$ cat src/rtl/store_narrow_buffer.sv
// store_narrow_buffer: narrows 32-bit store data into little-endian byte lanes with byte
// enables, queues word-aligned writes in a FIFO and drains them over a valid/ready port.
// Misaligned stores and the reserved size are consumed without enqueueing and raise a
// one-cycle addr_err pulse.
// Optional feature: define STORE_MERGE_EN to merge a store into the youngest entry when it
// targets the same word.
module store_narrow_buffer #(
    parameter int unsigned DEPTH = 4,
    parameter int unsigned CNT_W = 3
) (
    input  logic             clk,
    input  logic             rst,
    input  logic             in_valid,
    output logic             in_ready,
    input  logic [31:0]      in_addr,
    input  logic [31:0]      in_data,
    input  logic [1:0]       in_size,
    output logic             mem_valid,
    input  logic             mem_ready,
    output logic [31:0]      mem_addr,
    output logic [31:0]      mem_wdata,
    output logic [3:0]       mem_be,
    output logic             addr_err,
    output logic [31:0]      err_addr,
    output logic [CNT_W-1:0] count
);

    localparam int unsigned PTR_W = (DEPTH > 1) ? $clog2(DEPTH) : 1;

    // Entry storage; only the word address is kept since bits [1:0] are always zero.
    logic [29:0]      addr_q [DEPTH];
    logic [31:0]      data_q [DEPTH];
    logic [3:0]       be_q   [DEPTH];

    logic [PTR_W-1:0] wr_ptr_q, rd_ptr_q;
    logic [CNT_W-1:0] count_q, count_d;
    logic             addr_err_q;
    logic [31:0]      err_addr_q;

    logic [1:0]       ofs;
    logic             legal;
    logic [31:0]      n_wdata;
    logic [3:0]       n_be;

    logic             full, empty;
    logic             accept, push, pop, merge;

    assign ofs = in_addr[1:0];

    // Decode size/offset into lane-replicated data, byte enables and legality.
    always_comb begin
        legal   = 1'b0;
        n_wdata = '0;
        n_be    = '0;
        case (in_size)
            2'b00: begin
                legal   = 1'b1;
                n_wdata = {4{in_data[7:0]}};
                n_be    = 4'b0001 << ofs;
            end
            2'b01: begin
                legal   = ~ofs[0];
                n_wdata = {2{in_data[15:0]}};
                n_be    = ofs[1] ? 4'b1100 : 4'b0011;
            end
            2'b10: begin
                legal   = (ofs == 2'b00);
                n_wdata = in_data;
                n_be    = 4'b1111;
            end
            default: begin
                legal   = 1'b0;
            end
        endcase
    end

    assign full  = (count_q == CNT_W'(DEPTH));
    assign empty = (count_q == '0);
    assign pop   = !empty && mem_ready;

`ifdef STORE_MERGE_EN
    logic [PTR_W-1:0] tail_ptr;
    logic [31:0]      merged_data;

    assign tail_ptr = wr_ptr_q - PTR_W'(1);

    // Merge into the youngest entry unless it is the sole entry leaving this cycle.
    always_comb begin
        merge = in_valid && legal && !empty && (addr_q[tail_ptr] == in_addr[31:2])
                && !(pop && (count_q == CNT_W'(1)));
        merged_data = data_q[tail_ptr];
        for (int i = 0; i < 4; i++) begin
            if (n_be[i]) begin
                merged_data[8*i +: 8] = n_wdata[8*i +: 8];
            end
        end
    end
`else
    assign merge = 1'b0;
`endif

    // No full-cycle bypass: a pop does not free a slot for the same edge.
    assign in_ready = !full || merge;
    assign accept   = in_valid && in_ready;
    assign push     = accept && legal && !merge;

    // Occupancy next state.
    always_comb begin
        count_d = count_q;
        case ({push, pop})
            2'b10:   count_d = count_q + CNT_W'(1);
            2'b01:   count_d = count_q - CNT_W'(1);
            default: count_d = count_q;
        endcase
    end

    // Pointers, occupancy and error reporting.
    always_ff @(posedge clk) begin
        if (rst) begin
            wr_ptr_q   <= '0;
            rd_ptr_q   <= '0;
            count_q    <= '0;
            addr_err_q <= 1'b0;
            err_addr_q <= '0;
        end else begin
            count_q    <= count_d;
            addr_err_q <= accept && !legal;
            if (push) begin
                wr_ptr_q <= wr_ptr_q + PTR_W'(1);
            end
            if (pop) begin
                rd_ptr_q <= rd_ptr_q + PTR_W'(1);
            end
            if (accept && !legal) begin
                err_addr_q <= in_addr;
            end
        end
    end

    // Entry payload writes; contents are don't-care until allocated, so no reset.
    always_ff @(posedge clk) begin
        if (!rst && push) begin
            addr_q[wr_ptr_q] <= in_addr[31:2];
            data_q[wr_ptr_q] <= n_wdata;
            be_q[wr_ptr_q]   <= n_be;
        end
`ifdef STORE_MERGE_EN
        else if (!rst && merge) begin
            data_q[tail_ptr] <= merged_data;
            be_q[tail_ptr]   <= be_q[tail_ptr] | n_be;
        end
`endif
    end

    // Head presentation; outputs read zero while empty.
    always_comb begin
        mem_valid = !empty;
        mem_addr  = '0;
        mem_wdata = '0;
        mem_be    = '0;
        if (!empty) begin
            mem_addr  = {addr_q[rd_ptr_q], 2'b00};
            mem_wdata = data_q[rd_ptr_q];
            mem_be    = be_q[rd_ptr_q];
        end
    end

    assign addr_err = addr_err_q;
    assign err_addr = err_addr_q;
    assign count    = count_q;

endmodule

$ cat config.mk
export PLATFORM = ihp-sg13g2
export DESIGN_NAME = store_narrow_buffer
export DESIGN_NICKNAME = d
export VERILOG_FILES = /design/src/rtl/store_narrow_buffer.sv
export SDC_FILE = /design/constraint.sdc
export NUM_CORES = 1
export LEC_CHECK = 0
export ABC_AREA = 1
export BUFFER_PORTS_ARGS = -buffer_cell sg13g2_buf_2
export CAP_MARGIN = 0
export CORE_ASPECT_RATIO = 1.75
export CORE_MARGIN = 22
export CORE_UTILIZATION = 63
export CTS_CLUSTER_DIAMETER = 60
export CTS_CLUSTER_SIZE = 5
export DETAILED_ROUTE_END_ITERATION = 8
export PLACE_DENSITY = 0.95
export SLEW_MARGIN = 20
export SYNTH_ARGS = -nofsm -noshare
export SYNTH_HDL_FRONTEND = slang
export SYNTH_SLANG_ARGS = --single-unit
$ cat constraint.sdc
create_clock -name clk -period 3.62 [get_ports clk]
set_clock_uncertainty 0.2 [all_clocks]
set_input_delay 0.362 -clock clk [delete_from_list [all_inputs] [get_ports clk]]
set_output_delay 0.362 -clock clk [all_outputs]
set_load 0.005 [all_outputs]
==> impl_metrics.env, run 1 <==
export IMPL_yosys_most_used_dff="dfrbpq_1"
export IMPL_maxCapViolCount=0
export IMPL_grt_pass1_wl_mm=106.5
export IMPL_setup_violations=0
export IMPL_grt_setup_unrepaired="false"
export IMPL_initial_core_util=0.6335
export IMPL_ant_nets=0
export IMPL_vias_per_cell=6.460
export IMPL_p_seq_frac=0.461
export IMPL_cp_required_ns=3.06
export IMPL_dpl_cell_area_mm2=0.03049
export IMPL_period_needed_ns=2.579
export IMPL_cts_made_buffers=79
export IMPL_port_buffers=173
export IMPL_synth_most_common_cell="dfrbpq_1"
export IMPL_ys_seq_area_frac=0.5573
export IMPL_sw_frac_of_total=0.2424
export IMPL_slew_violations=0
export IMPL_finalPower_mw=13.17
export IMPL_r2r_start="count[0]"
export IMPL_yosysWarnings=1
export IMPL_crit_path_start_kind="flip-flop"
export IMPL_yosysTopAreaCell="dfrbpq_1"
export IMPL_multi_input_area_mm2=0.009219
export IMPL_synth_compound_area_frac=0.2024
export IMPL_avgRoutedWirePerCell_um=30.24
export IMPL_syn_cell_area_mm2=0.02690
export IMPL_dr_pass1_iters=5
export IMPL_fin_area_mm2=0.03464
export IMPL_final_setup_worst_slack_ns=1.041
export IMPL_worstPathArrival_ns=2.02
export IMPL_drv_fanout=1
export IMPL_p_comb_frac=0.194
export IMPL_outcome="finished, violations left"
export IMPL_ys_ff_latch=306
export IMPL_cts_buffer_depth=3
export IMPL_worst_setup_path_end_kind="output pin"
export IMPL_grt_max_degree=17
export IMPL_via_count=15050
export IMPL_drive_gt1_frac=0.1142
export IMPL_n_fill_cell=1362
export IMPL_violations="fanout limit"
export IMPL_critPathKind="flip-flop to output pin"
export IMPL_drc=0
export IMPL_n_antenna_cell=0
export IMPL_grt_usage=0.1473
export IMPL_synthSimpleGateAreaFrac=0.1209
export IMPL_fin_hold_ws_ns=0.03229
export IMPL_finalNetCount=2398
export IMPL_gp_routability_congestion=0.5523
export IMPL_p_clk_frac=0.345
export IMPL_yosysTopAreaCellShare=0.5573
export IMPL_regArea_mm2=0.01499
export IMPL_dp_hpwl_mm=45.52
export IMPL_crit_fanout=8
export IMPL_syn_area_per_cell_um2=15.92
export IMPL_p_sw_mw=3.192
export IMPL_hold_path_depth=3
export IMPL_core_mm2=0.04246
export IMPL_cts_sinks=306
export IMPL_die_area_mm2=0.06353
export IMPL_fp_dieW_um=200.2
export IMPL_power_density_mw_per_mm2=380.1
export IMPL_ioPinCount=176
export IMPL_die_y_um=317.3
export IMPL_hold_viol_final=0
export IMPL_r2r_cells=9
export IMPL_fin_tns_setup_ns=0
export IMPL_r2r_slack_ns=1.35
export IMPL_syn_to_final_growth_pct=28.79
export IMPL_grt_pass1_vias=14190
export IMPL_max_slew_margin=0.8201
export IMPL_ir_drop_mv=15.77
export IMPL_path_clk_slew_ns=0.02
export IMPL_holdCritStartpoint="in_addr[3]"
export IMPL_ys_types=23
export IMPL_min_period_over_period=0.7125
export IMPL_p_leak_nw=820.5
export IMPL_routed_wl_mm=70.45
export IMPL_tightest_slew_ns=0.4512
export IMPL_ctsRootBufferMaster="buf_8"
export IMPL_post_cts_setup_buffers=0
export IMPL_yosys_top_cells_area="dfrbpq_1 (56%), o21ai_1 (10%), a21oi_1 (9.5%)"
export IMPL_synth_area_mux_share=0.01889
export IMPL_synthXorXnorAreaFrac=0.0005396
export IMPL_clk_latency_ns=0.39
export IMPL_drt_iter0_drc=1578
export IMPL_intPower_mw=9.975
export IMPL_pre_cts_ws_ns=1.291
export IMPL_grt_overflow=0
export IMPL_netlist_instances=1690
export IMPL_hold_path_class="primary input to flip-flop"
export IMPL_fmax_mhz=387.7
export IMPL_antenna_found_initial=0
export IMPL_synth_comb_area_leader="compound AO/OA/AOI/OAI gates"
export IMPL_rr_endpoint="addr_q[3][22]"
export IMPL_ctsHtreeMaxLevel=4
export IMPL_ys_top_cells_by_count="dfrbpq_1 (306), o21ai_1 (299), a21oi_1 (282)"
export IMPL_cts_tree="built"
export IMPL_rows=72
export IMPL_hold_path_endpoint="addr_q[3][1]"
export IMPL_nWellTaps=0
-- routing by layer --
metal	vias up	wire length (µm)	GRT usage
Metal4	11	8638	0.01962
Metal2	7051	37250	0.4216
Metal5	-	61	0.0001113
Metal1	6752	-	-
Metal3	1237	24500	0.1756
-- what timing repair did --
| item | CTS | global route |
|---|---|---|
| resized for setup | 0 | 0 |
| endpoints found under the setup margin | 0 | 0 |
| hold buffers | 29 | 0 |
| endpoints found under the hold margin | 37 | 0 |
-- kinds of logic after synthesis --
logic type | Yosys count
AOI/OAI and AO/OA | 597
and+or+nand+nor | 412
buffers and inverters | 344
DFF | 306
muxes | 28
other | 2
xor gates and xnor gates | 1
-- placed cells by master, fill, tap and decap left out --
| cell type | n |
|---|---|
| nor2b_1 | 10 |
| inv_1 | 216 |
| xnor2_1 | 1 |
| a22oi_1 | 16 |
| dlygate4sd3_1 | 29 |
| nor2_2 | 3 |
| o21ai_1 | 299 |
| tielo | 2 |
| buf_2 | 179 |
| buf_8 | 2 |
| nand2b_1 | 77 |
| dfrbpq_1 | 306 |
| inv_2 | 1 |
| nand3_1 | 45 |
| nand2_2 | 1 |
| tiehi | 306 |
| buf_16 | 80 |
| nand2_1 | 174 |
| nor3_1 | 4 |
| nor2_1 | 98 |
| a21oi_1 | 282 |
| mux2_1 | 28 |
| buf_1 | 171 |
-- cell type report --
type | count | share of cell area
tie | 308 | 0.06453
clock buffer | 82 | 0.1061
sequential | 306 | 0.4327
inverter | 216 | 0.03399
clock inverter | 1 | 0.0001571
multi-input combinational | 1038 | 0.2661
timing repair buffer | 379 | 0.09637
-- state kept, by name, indices dropped and copies added, names as in the netlist, named ones only --
register,cells
rd_ptr_q,2
err_addr,32
wr_ptr_q,2
addr_err,1
data_q,128
addr_q,120
be_q,16
count,3
-- power by group through the flow --
stage	clock network (mW)	registers, mW	logic, mW
detailed placement	0	6.05	2.35
finish	4.55	6.07	2.55
global placement	0	6.01	2.25
floorplan	0	5.95	1.40
global route	4.66	6.12	2.81
CTS	4.52	6.05	2.50
-- stage by stage --
stage / instances / utilization
final: 2330 / 0.8159
after global routing: 2330 / 0.8159
after CTS: 2330 / 0.8159
after detailed placement: 2218 / 0.7181
after global placement: 2218 / 0.7181
after floorplan: 1996 / -
-- how the worst max path moves through the flow --
stage                    start            end  slack (ns)  cells past startpoint
finish               flip-flop   mem_addr[26]        1.04                      9
floorplan           in_size[1]  data_q[1][23]        2.06                     12
global route         flip-flop   mem_addr[26]        0.84                      9
detailed placement  in_size[0]  data_q[3][29]        1.29                     12
CTS                  flip-flop   mem_addr[26]        1.02                      9
global placement    in_addr[0]  data_q[3][27]        1.41                     12
-- critical path, cell delays in order, from the launching register on --
cell and delay, ns:
dfrbpq_1 0.20, inv_1 0.18, buf_1 0.22, buf_1 0.21, buf_1 0.22, buf_1 0.21
a21oi_1 0.12, o21ai_1 0.08, a21oi_1 0.10, buf_2 0.09
(Power assumes the default switching activity.)
==> inputs of run 2 (changes only) <==
- CORE_UTILIZATION: 63 -> 53
- PLACE_DENSITY: 0.95 -> 0.89
- clock period: 3.62 -> 2.1 ns (I/O delays scaled with it)
==> impl_metrics.env, run 2 (synthesized netlist as in run 1, its figures left out) <==
export IMPL_crit_slowest_cell="dfrbpq_1"
export IMPL_min_period_over_period=0.9187
export IMPL_grt_setup_unrepaired="false"
export IMPL_final_cell_mix="tiehi (306), dfrbpq_1 (304), o21ai_1 (299)"
export IMPL_largest_reg_flops=128
export IMPL_grt_pass1_vias=13450
export IMPL_cp_required_ns=1.69
export IMPL_antenna_found_initial=0
export IMPL_slew_violations=0
export IMPL_outcome="finished, violations left"
export IMPL_drt_iter0_drc=1162
export IMPL_avgRoutedWirePerCell_um=26.88
export IMPL_hold_viol_final=0
export IMPL_ioPinCount=176
export IMPL_ctsHtreeMaxLevel=4
export IMPL_layout_commonest_cell="tiehi"
export IMPL_fp_dieW_um=214.3
export IMPL_cts_buffer_depth=3
export IMPL_routed_wl_mm=63.52
export IMPL_cts_sinks=306
export IMPL_die_y_um=342.0
export IMPL_dp_hpwl_mm=45.35
export IMPL_ctsRootBufferMaster="buf_16"
export IMPL_drive_gt1_frac=0.1261
export IMPL_crit_fanout=8
export IMPL_finalPower_mw=22.54
export IMPL_vias_per_cell=6.009
export IMPL_syn_to_final_growth_pct=30.37
export IMPL_p_leak_nw=1252
export IMPL_crit_path_start_kind="flip-flop"
export IMPL_cts_made_buffers=79
export IMPL_gp_routability_congestion=0.5454
export IMPL_core_mm2=0.05010
export IMPL_ant_nets=0
export IMPL_n_antenna_cell=0
export IMPL_maxCapViolCount=0
export IMPL_hold_path_class="primary input to flip-flop"
export IMPL_grt_overflow=0
export IMPL_critPathTopFamily="buffers and inverters"
export IMPL_drc=0
export IMPL_drv_fanout=1
export IMPL_power_density_mw_per_mm2=642.8
export IMPL_port_buffers=173
export IMPL_fin_tns_setup_ns=0
export IMPL_finalNetCount=2431
export IMPL_initial_core_util=0.5369
export IMPL_worstPathCellList="nor2_2, nand2_1, inv_4, buf_4, buf_1, a21oi_1, buf_2"
export IMPL_grt_pass1_wl_mm=97.29
export IMPL_via_count=14200
export IMPL_worst_setup_path_end_kind="output pin"
export IMPL_rows=78
export IMPL_fmax_mhz=518.3
export IMPL_grt_usage=0.1157
export IMPL_nWellTaps=0
export IMPL_critPathKind="flip-flop to output pin"
export IMPL_path_clk_slew_ns=0.02
export IMPL_worstPathArrival_ns=1.52
export IMPL_dr_pass1_iters=5
export IMPL_die_area_mm2=0.07329
export IMPL_max_slew_margin=0.8519
export IMPL_cts_tree="built"
export IMPL_violations="fanout limit"
export IMPL_post_cts_setup_buffers=0
export IMPL_regMostFlops="data_q"
export IMPL_ir_drop_mv=16.72
export IMPL_clk_latency_ns=0.31
export IMPL_period_needed_ns=1.929
export IMPL_worst_path_buf_inv=4
export IMPL_slowest_delay_ns=0.21
export IMPL_tightest_slew_ns=0.3714
export IMPL_grt_max_degree=17
export IMPL_setup_violations=0
## run 2: per-layer routing
layer / vias up / part of all wire / track usage / wire length (µm)
Metal2: 6568 / 0.55 / 0.3279 / 34660
Metal3: 793 / 0.37 / 0.1448 / 23290
Metal1: 6832 / - / - / -
Metal5: - / 0.00030 / 0 / 19
Metal4: 6 / 0.087 / 0.01124 / 5544
## run 2: area by class of cell
class,count,area [µm²]
fillers,2057,15030
flip-flops and latches,306,14990
multi-input cells,1038,9219
repair buffers,412,3725
clock buffers,82,3698
tie cells,308,2235
inverters,216,1190
clock inverters,1,5.443
## run 2: worst register-to-register path, delay by kind of cell, from the launching register on
family                 cells  stage delay (ns)
AOI/OAI and AO/OA          2             0.22
buffers and inverters      3             0.45
DFF                        1             0.22
and+or+nand+nor            5             0.59
## run 2: what timing repair did
item,CTS,global route
resized for setup,5,6
pin swaps,0,0
hold buffers,33,0
endpoints found under the setup margin,17,26
endpoints found under the hold margin,158,0
## run 2: final timing paths
path         slack, ns  depth (start not counted)            end         start
max               0.17                          7   mem_addr[10]      count[0]
min               0.05                          4   data_q[1][3]    in_data[3]
max reg2reg       0.27                         10  data_q[3][27]      count[0]
min reg2reg       0.08                          2   err_addr[30]  err_addr[30]
## run 2: metrics by stage
stage / setup slack (ns) / cell area, µm² / cells / hold slack [ns] / util
finish: 0.1707 / 35070 / 2363 / 0.04613 / 0.6999
global placement: 0.2907 / 30800 / 2247 / 0.07436 / 0.6148
CTS: 0.02109 / 35050 / 2363 / 0.002854 / 0.6997
detailed placement: 0.2971 / 30800 / 2247 / 0.07880 / 0.6148
floorplan: 0.6954 / 29120 / 1996 / 0.06451 / -
global route: 0.02351 / 35070 / 2363 / 0.01565 / 0.6999
## run 2: power breakdown
group / internal (mW) / switching, mW
combinational: 1.77 / 2.57
sequential: 9.91 / 0.500
clock: 5.62 / 2.17
==> inputs of run 3 (changes only) <==
- CORE_MARGIN: 22 -> 20
- HOLD_SLACK_MARGIN: default -> 0.02
==> impl_metrics.env, run 3 (synthesized netlist as in run 1, its figures left out) <==
export IMPL_outcome="finished, violations left"
export IMPL_violations="fanout limit"
export IMPL_period_needed_ns=1.996
export IMPL_cts_made_buffers=79
export IMPL_max_slew_margin=0.8395
export IMPL_crit_slowest_cell="dlygate4sd3_1"
export IMPL_initial_core_util=0.5369
export IMPL_nWellTaps=0
export IMPL_worst_setup_path_end_kind="flip-flop"
export IMPL_vias_per_cell=6.141
export IMPL_intPower_mw=17.38
export IMPL_instances_no_fill=2378
export IMPL_port_buffers=173
export IMPL_r2r_slack_ns=0.19
export IMPL_ioPinCount=176
export IMPL_r2r_start="count[1]"
export IMPL_p_sw_mw=5.383
export IMPL_power_density_mw_per_mm2=644.8
export IMPL_hold_path_class="primary input to flip-flop"
export IMPL_sw_frac_of_total=0.2365
export IMPL_fmax_mhz=500.9
export IMPL_post_cts_setup_buffers=0
export IMPL_antenna_found_initial=0
export IMPL_p_leak_nw=1246
export IMPL_p_seq_frac=0.459
export IMPL_path_clk_slew_ns=0.02
export IMPL_avgRoutedWirePerCell_um=27.82
export IMPL_min_period_over_period=0.9507
export IMPL_hold_viol_final=0
export IMPL_ant_nets=0
export IMPL_regArea_mm2=0.01499
export IMPL_ctsRootBufferMaster="buf_16"
export IMPL_regMostFlops="data_q"
export IMPL_fin_util=0.7047
export IMPL_fp_dieW_um=210.3
export IMPL_grt_pass1_wl_mm=100.4
export IMPL_drv_fanout=1
export IMPL_setup_violations=0
export IMPL_syn_to_final_growth_pct=31.26
export IMPL_grt_pass1_vias=13760
export IMPL_crit_fanout=7
export IMPL_tightest_slew_ns=0.4024
export IMPL_r2r_cells=9
export IMPL_finalNetCount=2446
export IMPL_cts_buffer_depth=3
export IMPL_critPathKind="primary input to flip-flop"
export IMPL_placedCellCount=2257
export IMPL_rows=78
export IMPL_grt_overflow=0
export IMPL_cp_required_ns=2.04
export IMPL_crit_path_end="addr_q[0][26]"
export IMPL_n_fill_cell=2031
export IMPL_clk_latency_ns=0.31
export IMPL_rr_endpoint="addr_q[0][26]"
export IMPL_ir_drop_mv=7.492
export IMPL_critPathMostFrequentCell="buf_1"
export IMPL_layout_commonest_cell="tiehi"
export IMPL_dr_pass1_iters=5
export IMPL_slew_violations=0
export IMPL_drt_iter0_drc=1194
export IMPL_multi_input_area_mm2=0.009223
export IMPL_gp_routability_congestion=0.5420
export IMPL_final_cell_mix="tiehi (306), dfrbpq_1 (305), o21ai_1 (299)"
export IMPL_routed_wl_mm=66.15
export IMPL_pre_cts_ws_ns=0.1107
export IMPL_cts_sinks=306
export IMPL_maxCapViolCount=0
export IMPL_largest_reg_flops=128
export IMPL_die_y_um=338.0
export IMPL_final_setup_worst_slack_ns=0.1036
export IMPL_ctsHtreeMaxLevel=4
export IMPL_die_area_mm2=0.07108
export IMPL_worstSetupStartpoint="in_addr[0]"
export IMPL_n_antenna_cell=0
export IMPL_dp_hpwl_mm=44.90
export IMPL_core_mm2=0.05010
export IMPL_grt_usage=0.1233
export IMPL_via_count=14600
export IMPL_p_clk_frac=0.343
export IMPL_crit_path_start_kind="primary input"
export IMPL_p_comb_frac=0.198
export IMPL_slowest_delay_ns=0.37
export IMPL_drc=0
export IMPL_grt_max_degree=17
export IMPL_worstPathCellList="dlygate4sd3_1, buf_2, nor2_1, nor2_1, nand2_1, nand2_2, nor2_2, nand2_1, buf_1, buf_1, buf_1, o21ai_1"
export IMPL_cts_tree="built"
export IMPL_drive_gt1_frac=0.1287
export IMPL_worstPathArrival_ns=1.93
[run 3: changes by cell type in the layout (fill, tap and decap cells not counted), sizes merged]
| cell | before | now |
|---|---|---|
| buf | 461 | 470 |
| inv | 217 | 218 |
| dlygate4sd3 | 33 | 38 |
[run 3: final cells by class]
type / count / share of cell area
flip-flops and latches: 306 / 0.4246
clock inverters: 2 / 0.0004111
inverters: 216 / 0.03356
repair buffers: 427 / 0.1128
multi-input cells: 1038 / 0.2612
clock buffers: 81 / 0.1041
tie cells: 308 / 0.06331
[run 3: routing by layer]
layer / track usage / vias to the layer above / routed length (µm)
Metal1: - / 6863 / -
Metal3: 0.1437 / 962 / 22870
Metal2: 0.3603 / 6775 / 36010
Metal5: 0 / - / 13
Metal4: 0.01898 / 4 / 7256
[run 3: worst min-delay path by stage]
stage / endpoint / cells after the start / slack, ns / start
detailed placement: addr_q[0][29] / 2 / 0.08 / addr_q[0][29]
finish: data_q[3][6] / 4 / 0.08 / in_data[6]
global placement: err_addr[4] / 2 / 0.07 / err_addr[4]
global route: data_q[2][1] / 4 / 0.05 / in_data[1]
floorplan: addr_q[1][16] / 2 / 0.06 / addr_q[1][16]
CTS: data_q[1][1] / 4 / 0.03 / in_data[1]
[run 3: critical path, delay by kind of cell]
family          cells  cell delay [ns]
simple gates        6             0.55
buf+inv             5             0.96
compound gates      1             0.20
[run 3: through the flow]
step | power (mW) | instance area [µm²] | hold WS [ns] | setup TNS [ns]
global route | 23.55 | 35310 | 0.05461 | -0.001158
detailed placement | 14.67 | 30960 | 0.07869 | 0
floorplan | 12.68 | 29120 | 0.06451 | 0
CTS | 22.66 | 35280 | 0.03119 | 0
global placement | 14.44 | 30940 | 0.07431 | 0
finish | 22.76 | 35310 | 0.07725 | 0
[run 3: what timing repair did]
action / in CTS / in global routing
gates resized for setup: 4 / 13
endpoints found under the hold margin: 167 / 0
endpoints found under the setup margin: 11 / 59
hold buffers: 38 / 0
[run 3: power by group through the flow]
stage / registers (mW) / logic, mW / clock network (mW)
6_report: 10.4 / 4.51 / 7.82
5_1_grt: 10.5 / 4.97 / 8.05
4_1_cts: 10.4 / 4.44 / 7.80
2_1_floorplan: 10.3 / 2.42 / 0
3_3_place_gp: 10.4 / 4.07 / 0
3_5_place_dp: 10.4 / 4.24 / 0
